<file path="config.mk">
export PLATFORM = asap7
export DESIGN_NAME = ld_st_reg_ctrl
export DESIGN_NICKNAME = d
export VERILOG_FILES = /design/src/rtl/ld_st_pkg.sv /design/src/rtl/ld_st_bit_cell.sv /design/src/rtl/ld_st_reg_ctrl.sv
export SDC_FILE = /design/constraint.sdc
export NUM_CORES = 1
export LEC_CHECK = 0
export ABC_CLOCK_PERIOD_IN_PS = 440
export BUFFER_PORTS_ARGS = -buffer_cell BUFx2_ASAP7_75t_R
export CORE_ASPECT_RATIO = 0.8
export CORE_UTILIZATION = 57
export CORNER = TC
export CTS_CLUSTER_DIAMETER = 5
export DETAILED_ROUTE_END_ITERATION = 16
export PLACE_DENSITY_LB_ADDON = 0.12
export RECOVER_POWER = 25
export SLEW_MARGIN = 20
export SYNTH_ARGS = -nofsm -noshare
export SYNTH_HDL_FRONTEND = slang
export SYNTH_SLANG_ARGS = --single-unit
</file>
<file path="constraint.sdc">
# times in ps, capacitances in fF
create_clock -name clk -period 440 [get_ports clk]
set_clock_uncertainty 10 [all_clocks]
set_input_delay 88 -clock clk [delete_from_list [all_inputs] [get_ports clk]]
set_output_delay 88 -clock clk [all_outputs]
set_load 2 [all_outputs]
</file>
<file path="src/rtl/ld_st_pkg.sv">
// rtl/ld_st_pkg.sv - opcodes, FSM encoding and opcode helpers for the load/store register controller
package ld_st_pkg;

    localparam logic [2:0] OP_NOP  = 3'b000;
    localparam logic [2:0] OP_LOAD = 3'b001;
    localparam logic [2:0] OP_SET  = 3'b010;
    localparam logic [2:0] OP_CLR  = 3'b011;
    localparam logic [2:0] OP_READ = 3'b100;

    typedef enum logic [1:0] {
        IDLE = 2'd0,
        EXEC = 2'd1,
        RESP = 2'd2
    } state_t;

    function automatic logic op_is_legal(input logic [2:0] op);
        return (op <= OP_READ);
    endfunction

    function automatic logic op_modifies(input logic [2:0] op);
        return (op == OP_LOAD) || (op == OP_SET) || (op == OP_CLR);
    endfunction

endpackage

</file>
<file path="src/rtl/ld_st_bit_cell.sv">
// rtl/ld_st_bit_cell.sv - one load/store storage cell: clear beats set beats load, else hold
module ld_st_bit_cell (
    input  logic clk,
    input  logic clr_n,
    input  logic set_n,
    input  logic ld_st,
    input  logic din,
    output logic q
);

    always_ff @(posedge clk) begin
        if (!clr_n) begin
            q <= 1'b0;
        end else if (!set_n) begin
            q <= 1'b1;
        end else if (ld_st) begin
            q <= din;
        end
    end

endmodule

</file>
<file path="src/rtl/ld_st_reg_ctrl.sv">
// rtl/ld_st_reg_ctrl.sv - command/response controller driving a register of ld_st_bit_cell slices
// Optional stored-parity check on READ when LD_ST_PARITY_EN is defined.
module ld_st_reg_ctrl
    import ld_st_pkg::*;
#(
    parameter int WIDTH = 8
) (
    input  logic             clk,
    input  logic             clr,
    input  logic             cmd_valid,
    output logic             cmd_ready,
    input  logic [2:0]       cmd_op,
    input  logic [WIDTH-1:0] cmd_mask,
    input  logic [WIDTH-1:0] cmd_data,
    output logic             rsp_valid,
    input  logic             rsp_ready,
    output logic [WIDTH-1:0] rsp_data,
    output logic             rsp_err,
    output logic [WIDTH-1:0] reg_q
);

    state_t           state;
    logic [2:0]       op_r;
    logic [WIDTH-1:0] mask_r;
    logic [WIDTH-1:0] data_r;
    logic             err_next;

    logic             in_exec;
    logic [WIDTH-1:0] cell_clr_n;
    logic [WIDTH-1:0] cell_set_n;
    logic [WIDTH-1:0] cell_ld;

    assign in_exec = (state == EXEC);

    // Global reset rides on every cell's clr_n so the cells need no reset of their own.
    assign cell_clr_n = {WIDTH{clr}} & ~({WIDTH{in_exec && (op_r == OP_CLR)}} & mask_r);
    assign cell_set_n = ~({WIDTH{in_exec && (op_r == OP_SET)}} & mask_r);
    assign cell_ld    = {WIDTH{in_exec && (op_r == OP_LOAD)}} & mask_r;

    for (genvar i = 0; i < WIDTH; i++) begin : g_cell
        ld_st_bit_cell u_cell (
            .clk   (clk),
            .clr_n (cell_clr_n[i]),
            .set_n (cell_set_n[i]),
            .ld_st (cell_ld[i]),
            .din   (data_r[i]),
            .q     (reg_q[i])
        );
    end

`ifdef LD_ST_PARITY_EN
    logic [WIDTH-1:0] next_q;
    logic             par_q;

    always_comb begin
        next_q = reg_q;
        case (op_r)
            OP_LOAD: next_q = (reg_q & ~mask_r) | (data_r & mask_r);
            OP_SET:  next_q = reg_q | mask_r;
            OP_CLR:  next_q = reg_q & ~mask_r;
            default: next_q = reg_q;
        endcase
    end

    ld_st_bit_cell u_par_cell (
        .clk   (clk),
        .clr_n (clr),
        .set_n (1'b1),
        .ld_st (in_exec && op_modifies(op_r)),
        .din   (^next_q),
        .q     (par_q)
    );

    assign err_next = !op_is_legal(op_r) || ((op_r == OP_READ) && ((^reg_q) != par_q));
`else
    assign err_next = !op_is_legal(op_r);
`endif

    assign cmd_ready = clr && (state == IDLE);
    // reg_q only moves in EXEC, so it is already stable for the whole RESP window.
    assign rsp_data  = rsp_valid ? reg_q : '0;

    always_ff @(posedge clk) begin
        if (!clr) begin
            state     <= IDLE;
            op_r      <= OP_NOP;
            mask_r    <= '0;
            data_r    <= '0;
            rsp_valid <= 1'b0;
            rsp_err   <= 1'b0;
        end else begin
            case (state)
                IDLE: begin
                    if (cmd_valid) begin
                        op_r   <= cmd_op;
                        mask_r <= cmd_mask;
                        data_r <= cmd_data;
                        state  <= EXEC;
                    end
                end
                EXEC: begin
                    rsp_valid <= 1'b1;
                    rsp_err   <= err_next;
                    state     <= RESP;
                end
                RESP: begin
                    if (rsp_ready) begin
                        rsp_valid <= 1'b0;
                        rsp_err   <= 1'b0;
                        state     <= IDLE;
                    end
                end
                default: begin
                    rsp_valid <= 1'b0;
                    rsp_err   <= 1'b0;
                    state     <= IDLE;
                end
            endcase
        end
    end

endmodule
</file>
<file path="asap7_excerpts/config.mk">
# From asap7/config.mk (excerpt)
# A value set with ?= is a default, which the design's own settings replace.
export DONT_USE_CELLS          = *x1p*_ASAP7* *xp*_ASAP7*
export DONT_USE_CELLS          += SDF* ICG*
export IO_PLACER_H             ?= M4
export IO_PLACER_V             ?= M5
export PLACE_DENSITY ?= 0.60
export MIN_ROUTING_LAYER       ?= M2
export MIN_CLK_ROUTING_LAYER   ?= M4
export MAX_ROUTING_LAYER       ?= M7
</file>
<file path="asap7_excerpts/tech.lef">
# From asap7/lef/asap7_tech_1x_201209.lef (excerpt)
LAYER M2
  TYPE ROUTING ;
  DIRECTION HORIZONTAL ;
  WIDTH 0.018 ;
  PITCH 0.045 0.036 ;
END M2
LAYER M3
  TYPE ROUTING ;
  DIRECTION VERTICAL ;
  PITCH 0.036 ;
  WIDTH 0.018 ;
END M3
LAYER M4
  TYPE ROUTING ;
  DIRECTION HORIZONTAL ;
  PITCH 0.048 ;
  WIDTH 0.024 ;
END M4
LAYER M5
  TYPE ROUTING ;
  DIRECTION VERTICAL ;
  PITCH 0.048 ;
  WIDTH 0.024 ;
END M5
LAYER M6
  TYPE ROUTING ;
  DIRECTION HORIZONTAL ;
  PITCH 0.064 ;
  WIDTH 0.032 ;
END M6
LAYER M7
  TYPE ROUTING ;
  DIRECTION VERTICAL ;
  PITCH 0.064 ;
  WIDTH 0.032 ;
  TYPE ROUTING ;
  DIRECTION VERTICAL ;
END M7
# From asap7/lef/asap7sc7p5t_28_R_1x_220121a.lef (excerpt)
SITE asap7sc7p5t
  CLASS CORE ;
  SIZE 0.054 BY 0.270 ;
END asap7sc7p5t
</file>
<file path="asap7_excerpts/setRC.tcl">
# From asap7/setRC.tcl (excerpt)
# kohm/um and fF/um, for estimates until the routed wires are extracted.
set_layer_rc -layer M2 -resistance 4.62311E-02 -capacitance 1.84542E-01
set_layer_rc -layer M3 -resistance 3.63251E-02 -capacitance 1.53955E-01
set_layer_rc -layer M4 -resistance 2.03083E-02 -capacitance 1.89434E-01
set_layer_rc -layer M5 -resistance 1.93005E-02 -capacitance 1.71593E-01
set_layer_rc -layer M6 -resistance 1.18619E-02 -capacitance 1.76146E-01
set_layer_rc -layer M7 -resistance 1.25311E-02 -capacitance 1.47030E-01
set_wire_rc -signal -resistance 3.23151E-02 -capacitance 1.73323E-01
set_wire_rc -clock -resistance 5.13971E-02 -capacitance 1.44549E-01
</file>
<file path="asap7_excerpts/cells.lib">
/* An excerpt, not the whole library; the values are those that the flow read. It holds, for a
   selection of cell families, the type with the most total area after synthesis of the first run.
   Some cells of the worst setup path after layout of the first run are included. Some of that
   path's arcs have their delay table, in full. All files have the units and conditions of the
   first. Everything else is left out. */
/* asap7/lib/NLDM/asap7sc7p5t_INVBUF_RVT_TT_nldm_220122.lib.gz */
library (asap7sc7p5t_INVBUF_RVT_TT_nldm_211120) {
  delay_model : table_lookup;
  capacitive_load_unit (1,ff);
  leakage_power_unit : "1pW";
  time_unit : "1ps";
  voltage_unit : "1V";
  nom_temperature : 25;
  nom_voltage : 0.7;
  operating_conditions (PVT_0P7V_25C) {
    process : 1;
    temperature : 25;
    voltage : 0.7;
  }
  lu_table_template (delay_template_7x7_x1) {
    variable_1 : input_net_transition;
    variable_2 : total_output_net_capacitance;
  }
  cell (BUFx2_ASAP7_75t_R) {
    area : 0.0729;
    pin (Y) {
      direction : output;
      function : "A";
      timing () {
        related_pin : "A";
        timing_sense : positive_unate;
        timing_type : combinational;
        cell_fall (delay_template_7x7_x1) {
          index_1 ("5, 10, 20, 40, 80, 160, 320");
          index_2 ("1.44, 2.88, 5.76, 11.52, 23.04, 46.08, 92.16");
          values ( \
            "18.469, 21.5177, 26.7805, 36.4587, 55.2937, 92.8053, 167.651", \
            "20.1543, 23.2247, 28.4881, 38.1668, 57.0363, 94.5265, 169.396", \
            "23.8343, 26.8191, 32.0155, 41.7962, 60.6564, 98.2173, 173.081", \
            "30.2713, 33.4216, 38.7057, 48.4234, 67.1997, 104.667, 179.54", \
            "39.1506, 42.5447, 48.1008, 57.9234, 76.8625, 114.324, 189.127", \
            "51.4428, 55.2048, 61.1634, 71.2342, 90.1515, 127.804, 202.553", \
            "67.8243, 72.1925, 78.8022, 89.4095, 108.375, 145.638, 220.33" \
          );
        }
      }
    }
    pin (A) {
      direction : input;
      capacitance : 0.534279;
    }
  }
}
/* asap7/lib/NLDM/asap7sc7p5t_OA_RVT_TT_nldm_211120.lib.gz */
library (asap7sc7p5t_OA_RVT_TT_nldm_211120) {
  cell (OA211x2_ASAP7_75t_R) {
    area : 0.11664;
    leakage_power () {
      value : 158.446;
    }
    pin (Y) {
      direction : output;
      function : "(A1 * B * C) + (A2 * B * C)";
    }
    pin (A1) {
      direction : input;
      capacitance : 0.488092;
    }
    pin (A2) {
      direction : input;
      capacitance : 0.516908;
    }
    pin (B) {
      direction : input;
      capacitance : 0.393812;
    }
    pin (C) {
      direction : input;
      capacitance : 0.404454;
    }
  }
}
/* asap7/lib/NLDM/asap7sc7p5t_SEQ_RVT_TT_nldm_220123.lib */
library (asap7sc7p5t_SEQ_RVT_TT_nldm_220123) {
  lu_table_template (delay_template_7x7) {
    variable_1 : input_net_transition;
    variable_2 : total_output_net_capacitance;
  }
  cell (DFFHQNx1_ASAP7_75t_R) {
    area : 0.2916;
    leakage_power () {
      value : 229.737;
    }
    pin (QN) {
      direction : output;
      function : "IQN";
      timing () {
        related_pin : "CLK";
        timing_sense : non_unate;
        timing_type : rising_edge;
        cell_rise (delay_template_7x7) {
          index_1 ("5, 10, 20, 40, 80, 160, 320");
          index_2 ("0.72, 1.44, 2.88, 5.76, 11.52, 23.04, 46.08");
          values ( \
            "46.8856, 51.7585, 59.6949, 73.0025, 96.6372, 142.289, 233.065", \
            "48.6113, 53.4897, 61.4278, 74.7336, 98.3684, 144.016, 234.801", \
            "51.8696, 56.7494, 64.6866, 77.9935, 101.628, 147.28, 238.056", \
            "57.2704, 62.1524, 70.0953, 83.3979, 107.046, 152.682, 243.462", \
            "64.7174, 69.5804, 77.5282, 90.8352, 114.478, 160.117, 250.894", \
            "74.8327, 79.7006, 87.6505, 100.964, 124.6, 170.263, 261.046", \
            "88.0252, 92.9301, 100.866, 114.184, 137.832, 183.475, 274.383" \
          );
        }
      }
    }
    pin (CLK) {
      direction : input;
      capacitance : 0.474736;
    }
    pin (D) {
      direction : input;
      capacitance : 0.558822;
    }
    ff (IQN,IQNN) {
      clocked_on : "CLK";
      next_state : "!D";
    }
  }
}
/* asap7/lib/NLDM/asap7sc7p5t_SIMPLE_RVT_TT_nldm_211120.lib.gz */
library (asap7sc7p5t_SIMPLE_RVT_TT_nldm_211120) {
  lu_table_template (delay_template_7x7_x1) {
    variable_1 : input_net_transition;
    variable_2 : total_output_net_capacitance;
  }
  cell (NAND2x1_ASAP7_75t_R) {
    area : 0.08748;
    leakage_power () {
      value : 91.2355;
    }
    pin (Y) {
      direction : output;
      function : "(!A) + (!B)";
    }
    pin (A) {
      direction : input;
      capacitance : 0.990183;
    }
    pin (B) {
      direction : input;
      capacitance : 0.990331;
    }
  }
  cell (NOR2x1_ASAP7_75t_R) {
    area : 0.08748;
    leakage_power () {
      value : 82.0628;
    }
    pin (Y) {
      direction : output;
      function : "(!A * !B)";
      timing () {
        related_pin : "A";
        timing_sense : negative_unate;
        timing_type : combinational;
        cell_fall (delay_template_7x7_x1) {
          index_1 ("5, 10, 20, 40, 80, 160, 320");
          index_2 ("0.72, 1.44, 2.88, 5.76, 11.52, 23.04, 46.08");
          values ( \
            "8.83461, 11.2902, 16.0554, 25.5098, 44.2262, 81.657, 156.35", \
            "10.4794, 12.9493, 17.715, 27.2421, 45.9406, 83.2895, 157.99", \
            "13.661, 16.4268, 21.2972, 30.6636, 49.3392, 86.7716, 161.498", \
            "18.1092, 21.9899, 28.065, 37.7846, 56.781, 93.8669, 168.34", \
            "24.4864, 29.4085, 37.7984, 50.833, 71.2877, 108.57, 182.611", \
            "33.0952, 39.8485, 51.2644, 69.1063, 96.1583, 137.733, 211.773", \
            "45.3213, 54.3711, 69.6452, 93.8672, 130.264, 186.34, 269.013" \
          );
        }
      }
    }
    pin (A) {
      direction : input;
      capacitance : 1.00136;
    }
    pin (B) {
      direction : input;
      capacitance : 1.01718;
    }
  }
}
</file>
---- After elaboration in Yosys (flattened, before gate mapping) ----
Cells that the tools add are included.
word-level totals
  bits in registers ....................... 31
  bits of input ports ..................... 23
operators by class
  order comparisons ....................... 1
  eq/ne operators ......................... 15
  mux-type cells .......................... 23
  bitwise operators ....................... 7
  reductions and logical operators ........ 9
operators with widths
  cell                                                                      count
  8-bit bitwise AND                                                         4
  1-bit two-way mux                                                         17
  2-bit by 1-bit inequality test with 1-bit output (second input constant)  8
  8-bit inverter                                                            2
  8-bit two-way mux                                                         1
  3-bit by 2-bit equality test with 1-bit output (second input constant)    2
  1-bit one-hot mux with 3 select lines                                     2
  2-bit one-hot mux with 3 select lines                                     1
  2-bit AND reduction                                                       3
  1-bit logical AND                                                         4
  2-bit two-way mux                                                         2
  2-bit inequality test (second input constant)                             2
  3-bit by 1-bit equality test with 1-bit output (second input constant)    1
  3-bit <= comparator (second input constant)                               1
  2-bit by 1-bit equality test with 1-bit output (second input constant)    1
  2-bit equality test (second input constant)                               1
  2-bit logical NOT                                                         1
  1-bit logical NOT                                                         1
  1-bit inverter                                                            1

---- Longest topological paths before layout ----
Gate-level depths: netlist of the first run.
  word-level depth ........................ 5
  depth in mapped cells ................... 7

---- Modules after synthesis ----
A second synthesis of the first run with hierarchy kept.
second synthesis, totals
  cell total of the unflattened synthesis .. 184
  area total of the unflattened synthesis .. 23.867 µm²
by module, submodules not included
  module          instances  cells an instance  area each (µm²)
  ld_st_reg_ctrl  1          136                17.219
  ld_st_bit_cell  8          6                  0.831

---- Least setup slack after synthesis of the first run ----
No wires, ideal clock.
  path type ............................... input to register
  start ................................... input port cmd_valid
  end ..................................... register mask_r[0]
  arrival time ............................ 210.0 ps
  path slack .............................. 199.9 ps
  stages .................................. 6
  path buffers ............................ 2
  cells stage by stage .................... INVx1 OR3x1 BUFx6f BUFx12f NAND2x1 OA211x2
between the ends
  word-level cells in the longest chain between the ends .. 1
ends and longest elaborated chain
  item                           line                  RTL
  start, declared                ld_st_reg_ctrl.sv:10  input logic cmd_valid,
  2-bit AND reduction (no line)  n/a
  end signal, assigned           ld_st_reg_ctrl.sv:96  mask_r <= cmd_mask;
  end, declared                  ld_st_reg_ctrl.sv:24  logic [WIDTH-1:0] mask_r;
No other way between the ends.
A chain may end at the register's enable or synchronous reset.

---- Final worst setup path of the first run ----
  start ................................... register rsp_valid
  end ..................................... output port rsp_data[5]
between the ends
  word-level cells in the longest chain between the ends .. 1
ends and longest elaborated chain
  item                    line                   RTL
  start, declared         ld_st_reg_ctrl.sv:15   output logic rsp_valid,
  start signal, assigned  ld_st_reg_ctrl.sv:89   rsp_valid <= 1'b0;
  start signal, assigned  ld_st_reg_ctrl.sv:102  rsp_valid <= 1'b1;
  start signal, assigned  ld_st_reg_ctrl.sv:108  rsp_valid <= 1'b0;
  8-bit two-way mux       ld_st_reg_ctrl.sv:81   assign rsp_data = rsp_valid ? reg_q : '0;
  end, declared           ld_st_reg_ctrl.sv:17   output logic [WIDTH-1:0] rsp_data,
No other way between the ends.

---- Cells and area after synthesis of the first run, for the excerpt's cell types ----
cells by type
  cell              count  area (µm²)
  DFFHQNx1          31     9.040
  OA211x2           22     2.566
  NAND2x1           20     1.750
  NOR2x1            13     1.137
  BUFx2             14     1.021
  other types (16)  65     5.745
  all cells         165    21.258

---- Slew, load and delay along the final worst setup path of the first run ----
Loads are pin plus wire capacitance. Wire resistance can move a delay away from a plain table lookup.
start of the path
  path type ............................... register to output
  launch clock arrival .................... 48.9 ps
arc by arc
  cell      timing arc  edge in and out  input wire delay (ps)  input transition (ps)  fanout  output load (fF)  arc delay (ps)
  DFFHQNx1  CLK->QN     rise->rise       0.0                    27.5                   9       9.67              95.5
  NOR2x1    A->Y        rise->fall       1.0                    98.0                   1       0.62              25.6
  BUFx2     A->Y        fall->fall       0.0                    25.6                   1       2.17              27.1
end of the path
  arrival time ............................ 198.3 ps
  data required time ...................... 342.0 ps
  path slack .............................. 143.7 ps

==> results of run 1 <==
-- stage by stage --
step / hold slack, ps / cell area (sq um)
floorplan: 58.6 / 21.3
global placement: 61.7 / 23.6
detailed placement: 61.9 / 23.6
CTS: 45.8 / 24.3
global route: 42.6 / 24.3
finish: 46.4 / 24.3
-- cell families (layout without fill, tap and decap cells) --
group,count (synthesis),in the layout,share of synthesized area
compound gates,33,33,0.178
xor+xnor,1,1,0.00823
buf+inv,39,69,0.130
flops,31,31,0.425
simple gates,61,61,0.259
-- synthesized netlist by cell type --
cell / number
AND4x1: 3
BUFx12f: 1
OA211x2: 22
AO21x1: 1
INVx3: 1
AND2x2: 2
OR3x1: 7
NAND2x1: 20
BUFx4f: 1
OR2x2: 1
DFFHQNx1: 31
NOR2x1: 13
AND3x1: 7
INVx1: 18
BUFx2: 14
OA21x2: 2
XNOR2x1: 1
OAI21x1: 8
OR4x1: 8
BUFx6f: 3
INVx2: 1
-- final cells by class --
cell class	count	area (sq um)
fill	199	10.4
multi-input combinational	95	9.46
sequential	31	9.04
timing repair buffer	42	3.08
tap	38	1.11
inverter	20	0.904
clock buffer	7	0.685
-- path summary, 6_finish.rpt --
kind,from,end,slack [ps],cells past startpoint
worst min register to register,g_cell[3].u_cell.q,g_cell[3].u_cell.q,62,2
worst max register to register,op_r[0],g_cell[5].u_cell.q,174,4
worst min-delay path,cmd_valid,state[0],46,2
worst max-delay path,rsp_valid,rsp_data[5],144,2
-- sequential cells by signal, summed over array words and instances, names as in the netlist --
register         cells
data_r               8
g_cell.u_cell.q      8
mask_r               8
op_r                 3
state                2
rsp_err              1
rsp_valid            1
-- power breakdown --
part | switching, mW | internal, mW
Sequential | 0.00773 | 0.0900
Clock | 0.0266 | 0.0252
Combinational | 0.0120 | 0.0132
Total | 0.0463 | 0.128
-- metal layers --
layer,vias to the layer above,GRT usage
M1,604,-
M5,0,0.0284
M2,718,0.158
M7,-,0
M4,21,0.0395
M3,82,0.105
M6,0,0
==> results.sh, run 1 <==
export IMPL_cts_setup_buffers=0
export IMPL_dr_wl_m3_um=133
export IMPL_grt_pass1_wl_um=571
export IMPL_routed_top_layer="M5"
export IMPL_period_needed_ps=296
export IMPL_drt_total_wl_um=341
export IMPL_yosys_register_bits=31
export IMPL_cts_buffer_depth=2
export IMPL_synth_top_area_frac=0.425
export IMPL_worstPathCellList="NOR2x1, BUFx2"
export IMPL_hold_viol=0
export IMPL_m4_length_um=40
export IMPL_cts_root_buf="BUFx2"
export IMPL_wl_m2_um=149
export IMPL_synth_area_top_cells="DFFHQNx1 43%, OA211x2 12%, NAND2x1 8.2%, NOR2x1 5.3%, BUFx2 4.8%"
export IMPL_synth_largest_area_cell="DFFHQNx1"
export IMPL_die_h_um=7.46
export IMPL_ctsResizeCount=0
export IMPL_cap_viol_max_count=0
export IMPL_power_mw=0.175
export IMPL_cts_buffers=5
export IMPL_yosysSeqAreaShare=0.425
export IMPL_final_cell_mix="46 x BUFx2, 31 x DFFHQNx1, 22 x OA211x2"
export IMPL_fp_row_count=19
export IMPL_max_freq_ghz=3.37
export IMPL_fin_nets=218
export IMPL_rsz0062_at_grt="no"
export IMPL_drt_iter0_markers=20
export IMPL_synthesis_nets=188
export IMPL_post_route_period_util=0.673
export IMPL_die_x_um=8.83
export IMPL_max_slew_margin_rel=0.675
export IMPL_crit_fanout=9
export IMPL_cts_htree_levels=2
export IMPL_gp_congestion=0.480
export IMPL_first_pass_iters=2
export IMPL_setup_viol=0
export IMPL_fin_tns_setup_ps=0
export IMPL_die_area_sq_um=65.9
export IMPL_vias=1425
export IMPL_worstSetupPathType="register to output pin"
export IMPL_tightest_slew_ps=104
export IMPL_grt_start_max_net_pins=39
export IMPL_port_buffers=41
export IMPL_io_pins=42
export IMPL_critPathRequiredTime_ps=342
export IMPL_syn_to_final_growth_pct=14.2
export IMPL_syn_inst=165
export IMPL_clock_latency_ps=50
export IMPL_gr_total_overflow=0
export IMPL_cts_tree="done"
export IMPL_cp_arrival_ps=198
export IMPL_hold_buffers=0
export IMPL_ys_warn_count=1
export IMPL_status="complete, no violations"
export IMPL_fin_util=0.701
export IMPL_drive_gt1_frac=0.395
export IMPL_layout_setup_ws_ps=144
export IMPL_peakVddDrop_mv=1.79
export IMPL_initial_utilization=0.614
export IMPL_power_leakage_nw=20.6
export IMPL_post_place_ws_ps=144
export IMPL_cp_start_kind="register"
export IMPL_core_area_sq_um=34.6
export IMPL_grt_pass1_vias=1383
export IMPL_grt_total_usage=0.0664
export IMPL_post_drt_wl_per_cell_um=1.46
export IMPL_finalNonFillerCells=233
export IMPL_antenna_cells=0
export IMPL_layout_cells_most_common="BUFx2"
export IMPL_cp_slowest_cell="DFFHQNx1"
export IMPL_syn_cell_area_sq_um=21.3
export IMPL_dp_hpwl_um=264
export IMPL_via_per_inst=6.12
export IMPL_worstHoldPathType="input port to register"
export IMPL_place_inst=226
export IMPL_drv_slew=0
export IMPL_power_density_nw_per_um2=7200
export IMPL_critPathMaxStageDelay_ps=95
export IMPL_cp_num_buf_inv=1
export IMPL_crit_family="flip-flops"
export IMPL_clkSinkCount=31
export IMPL_synth_cell_types=21
export IMPL_drcViolationCount=0
export IMPL_worstSetupEndpointType="output pin"
export IMPL_ant_nets=0
export IMPL_synth_area_per_cell_sq_um=0.129
export IMPL_cts_clk_slew_worst_paths_ps=28
(Power assumes the default switching activity.)
==> run 2, diff against run 1 <==
--- a/config.mk
+++ b/config.mk
@@ -5,10 +5,11 @@
 export SDC_FILE = /design/constraint.sdc
 export NUM_CORES = 1
 export LEC_CHECK = 0
-export ABC_CLOCK_PERIOD_IN_PS = 440
+export ABC_AREA = 1
+export ABC_CLOCK_PERIOD_IN_PS = 283
 export BUFFER_PORTS_ARGS = -buffer_cell BUFx2_ASAP7_75t_R
 export CORE_ASPECT_RATIO = 0.8
-export CORE_UTILIZATION = 57
+export CORE_UTILIZATION = 54
 export CORNER = TC
 export CTS_CLUSTER_DIAMETER = 5
 export DETAILED_ROUTE_END_ITERATION = 16
==> constraint.sdc (replaced) <==
# times in ps, capacitances in fF
create_clock -name clk -period 283 [get_ports clk]
set_clock_uncertainty 10 [all_clocks]
set_input_delay 56.6 -clock clk [delete_from_list [all_inputs] [get_ports clk]]
set_output_delay 56.6 -clock clk [all_outputs]
set_load 2 [all_outputs]
==> run 2 against run 1 <==
Clock power grew 58%. Combinational power increased by 120%. Core utilization is 3.6 points lower. Worst setup slack worse by 110 ps. Largest cell class unchanged.
==> results.sh, run 2 <==
export IMPL_r2r_end="g_cell[1].u_cell.q"
export IMPL_fin_tns_setup_ps=0
export IMPL_cp_start_kind="register"
export IMPL_dr_wl_m3_um=180
export IMPL_multi_input_area_sq_um=12.5
export IMPL_reg2reg_slack_ps=30
export IMPL_io_pins=42
export IMPL_rsz0062_at_grt="no"
export IMPL_top_regs="data_r x8, g_cell.u_cell.q x8, mask_r x8"
export IMPL_crit_fanout=10
export IMPL_final_area_sq_um=27.9
export IMPL_synth_cell_types=21
export IMPL_cap_viol_max_count=0
export IMPL_synth_largest_area_cell="DFFHQNx1"
export IMPL_yosys_register_bits=31
export IMPL_initial_utilization=0.569
export IMPL_clkSinkCount=31
export IMPL_ctsResizeCount=0
export IMPL_syn_to_final_growth_pct=16.8
export IMPL_via_per_inst=5.93
export IMPL_peakVddDrop_mv=3.41
export IMPL_hold_buffers=0
export IMPL_power_mw=0.286
export IMPL_worstSetupPathType="register to output pin"
export IMPL_cts_clk_slew_worst_paths_ps=29
export IMPL_synth_top_area_frac=0.379
export IMPL_hold_viol=0
export IMPL_post_place_ws_ps=30.6
export IMPL_max_freq_ghz=3.94
export IMPL_layout_setup_ws_ps=29.0
export IMPL_gp_congestion=0.514
export IMPL_vias=1549
export IMPL_first_pass_iters=2
export IMPL_cp_arrival_ps=187
export IMPL_drt_total_wl_um=392
export IMPL_synthTopCellsByCount="31 x DFFHQNx1, 22 x INVx1, 22 x OA21x2, 19 x NAND2x1, 16 x OAI21x1"
export IMPL_ys_warn_count=1
export IMPL_power_leakage_nw=24.8
export IMPL_port_buffers=41
export IMPL_worstHoldPathType="input port to register"
export IMPL_power_density_nw_per_um2=10200
export IMPL_drt_iter0_markers=5
export IMPL_setup_viol=0
export IMPL_drcViolationCount=0
export IMPL_drv_slew=0
export IMPL_die_area_sq_um=75.0
export IMPL_max_slew_margin_rel=0.618
export IMPL_post_route_period_util=0.897
export IMPL_final_cell_mix="47 x BUFx2, 30 x DFFHQNx1, 22 x INVx1, 22 x OA21x2, 19 x NAND2x1"
export IMPL_grt_pass1_vias=1553
export IMPL_syn_inst=183
export IMPL_drive_gt1_frac=0.475
export IMPL_syn_cell_area_sq_um=23.9
export IMPL_cts_buffers=5
export IMPL_cts_buffer_depth=2
export IMPL_grt_total_usage=0.0703
export IMPL_m4_length_um=38
export IMPL_crit_end="rsp_data[5]"
export IMPL_die_x_um=9.44
export IMPL_synth_area_per_cell_sq_um=0.131
export IMPL_rr_worst_depth=6
export IMPL_cts_htree_levels=2
export IMPL_startpoint="rsp_valid"
export IMPL_post_drt_wl_per_cell_um=1.50
export IMPL_synth_area_top_cells="DFFHQNx1 38%, OA21x2 9.4%, OAI21x1 7.8%, NAND2x1 7.0%, AND2x4 4.9%"
export IMPL_synthesis_nets=206
export IMPL_synth_most_common_cell="DFFHQNx1"
export IMPL_die_h_um=7.95
export IMPL_ant_nets=0
export IMPL_layout_cells_most_common="BUFx2"
export IMPL_place_area_sq_um=27.2
export IMPL_yosysSeqAreaShare=0.379
export IMPL_r2r_start="op_r[0]"
export IMPL_fin_util=0.665
export IMPL_wl_m2_um=146
export IMPL_period_needed_ps=254
export IMPL_grt_pass1_wl_um=652
export IMPL_dp_hpwl_um=316
export IMPL_fill_cells=241
export IMPL_critPathRequiredTime_ps=216
export IMPL_fp_row_count=21
export IMPL_cts_root_buf="BUFx2"
export IMPL_cts_setup_buffers=0
export IMPL_gr_total_overflow=0
export IMPL_grt_start_max_net_pins=29
export IMPL_synth_main_ff_cell="DFFHQNx1"
export IMPL_core_area_sq_um=41.9
export IMPL_synthArstFlopShare=0
export IMPL_worstSetupEndpointType="output pin"
export IMPL_clock_latency_ps=51
export IMPL_ff_latch_area_sq_um=9.05
export IMPL_antenna_cells=0
export IMPL_tightest_slew_ps=122
export IMPL_cts_tree="done"
export IMPL_fin_nets=242
export IMPL_status="complete, no violations"
-- run 2: power by group --
group	total (mW)	leakage (nW)	internal, mW	switching, mW
registers	0.149	7.00	0.140	0.00858
logic	0.0554	17.0	0.0259	0.0295
clock network	0.0817	0.784	0.0391	0.0426
-- run 2: worst min-delay path by stage --
stage,startpoint,cells past startpoint,slack (ps),to
2_1_floorplan,cmd_valid,1,54,state[0]
4_1_cts,cmd_valid,2,12,state[0]
3_3_place_gp,g_cell[5].u_cell.q,2,65,g_cell[5].u_cell.q
6_report,cmd_valid,2,13,state[0]
3_5_place_dp,g_cell[5].u_cell.q,2,66,g_cell[5].u_cell.q
5_1_grt,cmd_valid,2,9,state[0]
-- run 2: critical path, cell delays in order, from the launching register on --
cell and delay [ps]:
DFFHQNx2 89, NOR2x1 22, BUFx2 26
-- run 2: kinds of logic (layout without fill, tap and decap cells) --
| logic type | Yosys count | count (layout) | synth area share |
|---|---|---|---|
| compound gates | 59 | 59 | 0.276 |
| simple gates | 53 | 53 | 0.248 |
| flops | 31 | 31 | 0.379 |
| buf+inv | 40 | 76 | 0.0977 |
-- run 2: cell type report --
cell class	instances	share of cell area
sequential	31	0.325
timing repair buffer	45	0.119
clock buffer	7	0.0246
multi-input combinational	112	0.449
tap	42	0.0439
inverter	24	0.0392
-- run 2: through the flow --
step                      hold slack, ps  std cells
after floorplan                     53.6        183
after global placement              64.8        254
after detailed placement            65.8        254
after CTS                           11.5        261
after global routing                9.01        261
final                               13.2        261
-- run 2: routing by layer --
metal / track usage / vias up / share of wire
M3: 0.140 / 70 / 0.46
M5: 0.0362 / 0 / 0.066
M2: 0.131 / 798 / 0.37
M1: - / 653 / -
M7: 0 / - / 0
M4: 0.0389 / 28 / 0.097
M6: 0 / 0 / 0
==> run 3, diff against run 2 <==
--- a/config.mk
+++ b/config.mk
@@ -7,10 +7,12 @@
 export LEC_CHECK = 0
 export ABC_AREA = 1
 export ABC_CLOCK_PERIOD_IN_PS = 283
-export BUFFER_PORTS_ARGS = -buffer_cell BUFx2_ASAP7_75t_R
+export BUFFER_PORTS_ARGS = -buffer_cell BUFx3_ASAP7_75t_R
 export CORE_ASPECT_RATIO = 0.8
-export CORE_UTILIZATION = 54
+export CORE_MARGIN = 1
+export CORE_UTILIZATION = 56
 export CORNER = TC
+export CTS_BUF_LIST = BUFx4_ASAP7_75t_R BUFx8_ASAP7_75t_R
 export CTS_CLUSTER_DIAMETER = 5
 export DETAILED_ROUTE_END_ITERATION = 16
 export PLACE_DENSITY_LB_ADDON = 0.12
==> run 3 against run 2 <==
Final area grew 2.8%. Count of clock-buffer cells in the layout grew 1. Non-clock buffer count decreased by 1. Highest routed layer unchanged.
==> results.sh, run 3 (synthesized netlist as in run 2, its figures left out) <==
export IMPL_reg2reg_slack_ps=35
export IMPL_vias=1545
export IMPL_fill_cells=248
export IMPL_gr_total_overflow=0
export IMPL_final_cell_mix="42 x BUFx3, 30 x DFFHQNx1, 22 x INVx1, 22 x OA21x2, 19 x NAND2x1"
export IMPL_grt_pass1_wl_um=668
export IMPL_post_route_period_util=0.900
export IMPL_startpoint="rsp_valid"
export IMPL_post_place_ws_ps=33.0
export IMPL_finalNonFillerCells=261
export IMPL_r2r_end="g_cell[5].u_cell.q"
export IMPL_fin_util=0.699
export IMPL_place_inst=253
export IMPL_post_drt_wl_per_cell_um=1.52
export IMPL_fin_nets=241
export IMPL_cts_clk_slew_worst_paths_ps=20
export IMPL_drt_iter0_markers=12
export IMPL_grt_total_usage=0.0737
export IMPL_worstSetupPathType="register to output pin"
export IMPL_layout_cells_most_common="BUFx3"
export IMPL_via_per_inst=5.92
export IMPL_grt_pass1_vias=1603
export IMPL_worstSetupEndpointType="output pin"
export IMPL_die_area_sq_um=72.9
export IMPL_cts_root_buf="BUFx4"
export IMPL_drv_slew=0
export IMPL_power_density_nw_per_um2=10900
export IMPL_gp_congestion=0.503
export IMPL_die_x_um=9.30
export IMPL_tightest_slew_ps=121
export IMPL_cts_buffers=5
export IMPL_top_regs="data_r x8, g_cell.u_cell.q x8, mask_r x8"
export IMPL_antenna_cells=0
export IMPL_period_needed_ps=255
export IMPL_port_buffers=41
export IMPL_setup_viol=0
export IMPL_core_area_sq_um=41.0
export IMPL_clock_latency_ps=54
export IMPL_worstPathCellList="NOR2x1, BUFx3"
export IMPL_max_slew_margin_rel=0.621
export IMPL_hold_viol=0
export IMPL_crit_family="flip-flops"
export IMPL_rr_worst_depth=6
export IMPL_crit_end="rsp_data[5]"
export IMPL_cp_num_buf_inv=1
export IMPL_cts_buffer_depth=2
export IMPL_initial_utilization=0.582
export IMPL_ant_nets=0
export IMPL_cts_tree="done"
export IMPL_worstHoldPathType="input port to register"
export IMPL_hold_buffers=0
export IMPL_final_area_sq_um=28.7
export IMPL_power_leakage_nw=27.0
export IMPL_fp_row_count=21
export IMPL_cap_viol_max_count=0
export IMPL_cp_start_kind="register"
export IMPL_peakVddDrop_mv=3.82
export IMPL_place_area_sq_um=27.7
export IMPL_status="complete, no violations"
export IMPL_holdWs_ps=11.4
export IMPL_drive_gt1_frac=0.475
export IMPL_power_mw=0.312
export IMPL_layout_setup_ws_ps=28.4
export IMPL_drcViolationCount=0
export IMPL_die_h_um=7.84
export IMPL_rsz0062_at_grt="no"
export IMPL_first_pass_iters=2
export IMPL_cts_htree_levels=2
export IMPL_clkSinkCount=31
export IMPL_syn_to_final_growth_pct=20.0
export IMPL_io_pins=42
export IMPL_r2r_start="op_r[0]"
export IMPL_crit_fanout=10
export IMPL_cp_depth=2
export IMPL_critPathRequiredTime_ps=216
export IMPL_dp_hpwl_um=309
export IMPL_grt_start_max_net_pins=29
export IMPL_fin_tns_setup_ps=0
export IMPL_max_freq_ghz=3.93
export IMPL_critPathMaxStageDelay_ps=88
export IMPL_drt_total_wl_um=398
export IMPL_cp_arrival_ps=188
export IMPL_cp_slowest_cell="DFFHQNx2"
==> run 3: what timing repair did <==
item	in CTS	in global routing
endpoints found under the setup margin	0	1
gates resized for setup	0	1
setup buffers	0	0
==> run 3: area by class of cell <==
cell class / instances / area, sq um / area share
Clock buffer: 8 / 0.962 / 0.0336
Inverter: 24 / 1.09 / 0.0381
Multi-Input combinational cell: 112 / 12.5 / 0.436
Sequential cell: 31 / 9.05 / 0.316
Tap cell: 42 / 1.22 / 0.0427
Timing Repair Buffer: 44 / 3.82 / 0.133
==> run 3: routing by layer <==
layer	vias to the layer above	wire, um	GRT usage
M1	652	-	-
M2	790	139	0.132
M3	71	192	0.153
M4	32	37	0.0412
M5	0	28	0.0373
M6	0	0	0
M7	-	0	0
==> run 3: report_power, final <==
group / switching [mW] / leakage, nW / internal [mW]
logic: 0.0295 / 18.8 / 0.0278
clock network: 0.0440 / 1.19 / 0.0615
registers: 0.00859 / 7.00 / 0.141
==> run 3: worst min path at each step <==
stage | startpoint | endpoint | slack [ps] | cells after the start
floorplan | cmd_valid | state[0] | 54 | 1
detailed placement | g_cell[4].u_cell.q | g_cell[4].u_cell.q | 66 | 2
finish | cmd_valid | state[0] | 11 | 2
global route | cmd_valid | state[0] | 9 | 2
CTS | cmd_valid | state[0] | 11 | 2
global placement | g_cell[5].u_cell.q | g_cell[5].u_cell.q | 65 | 2
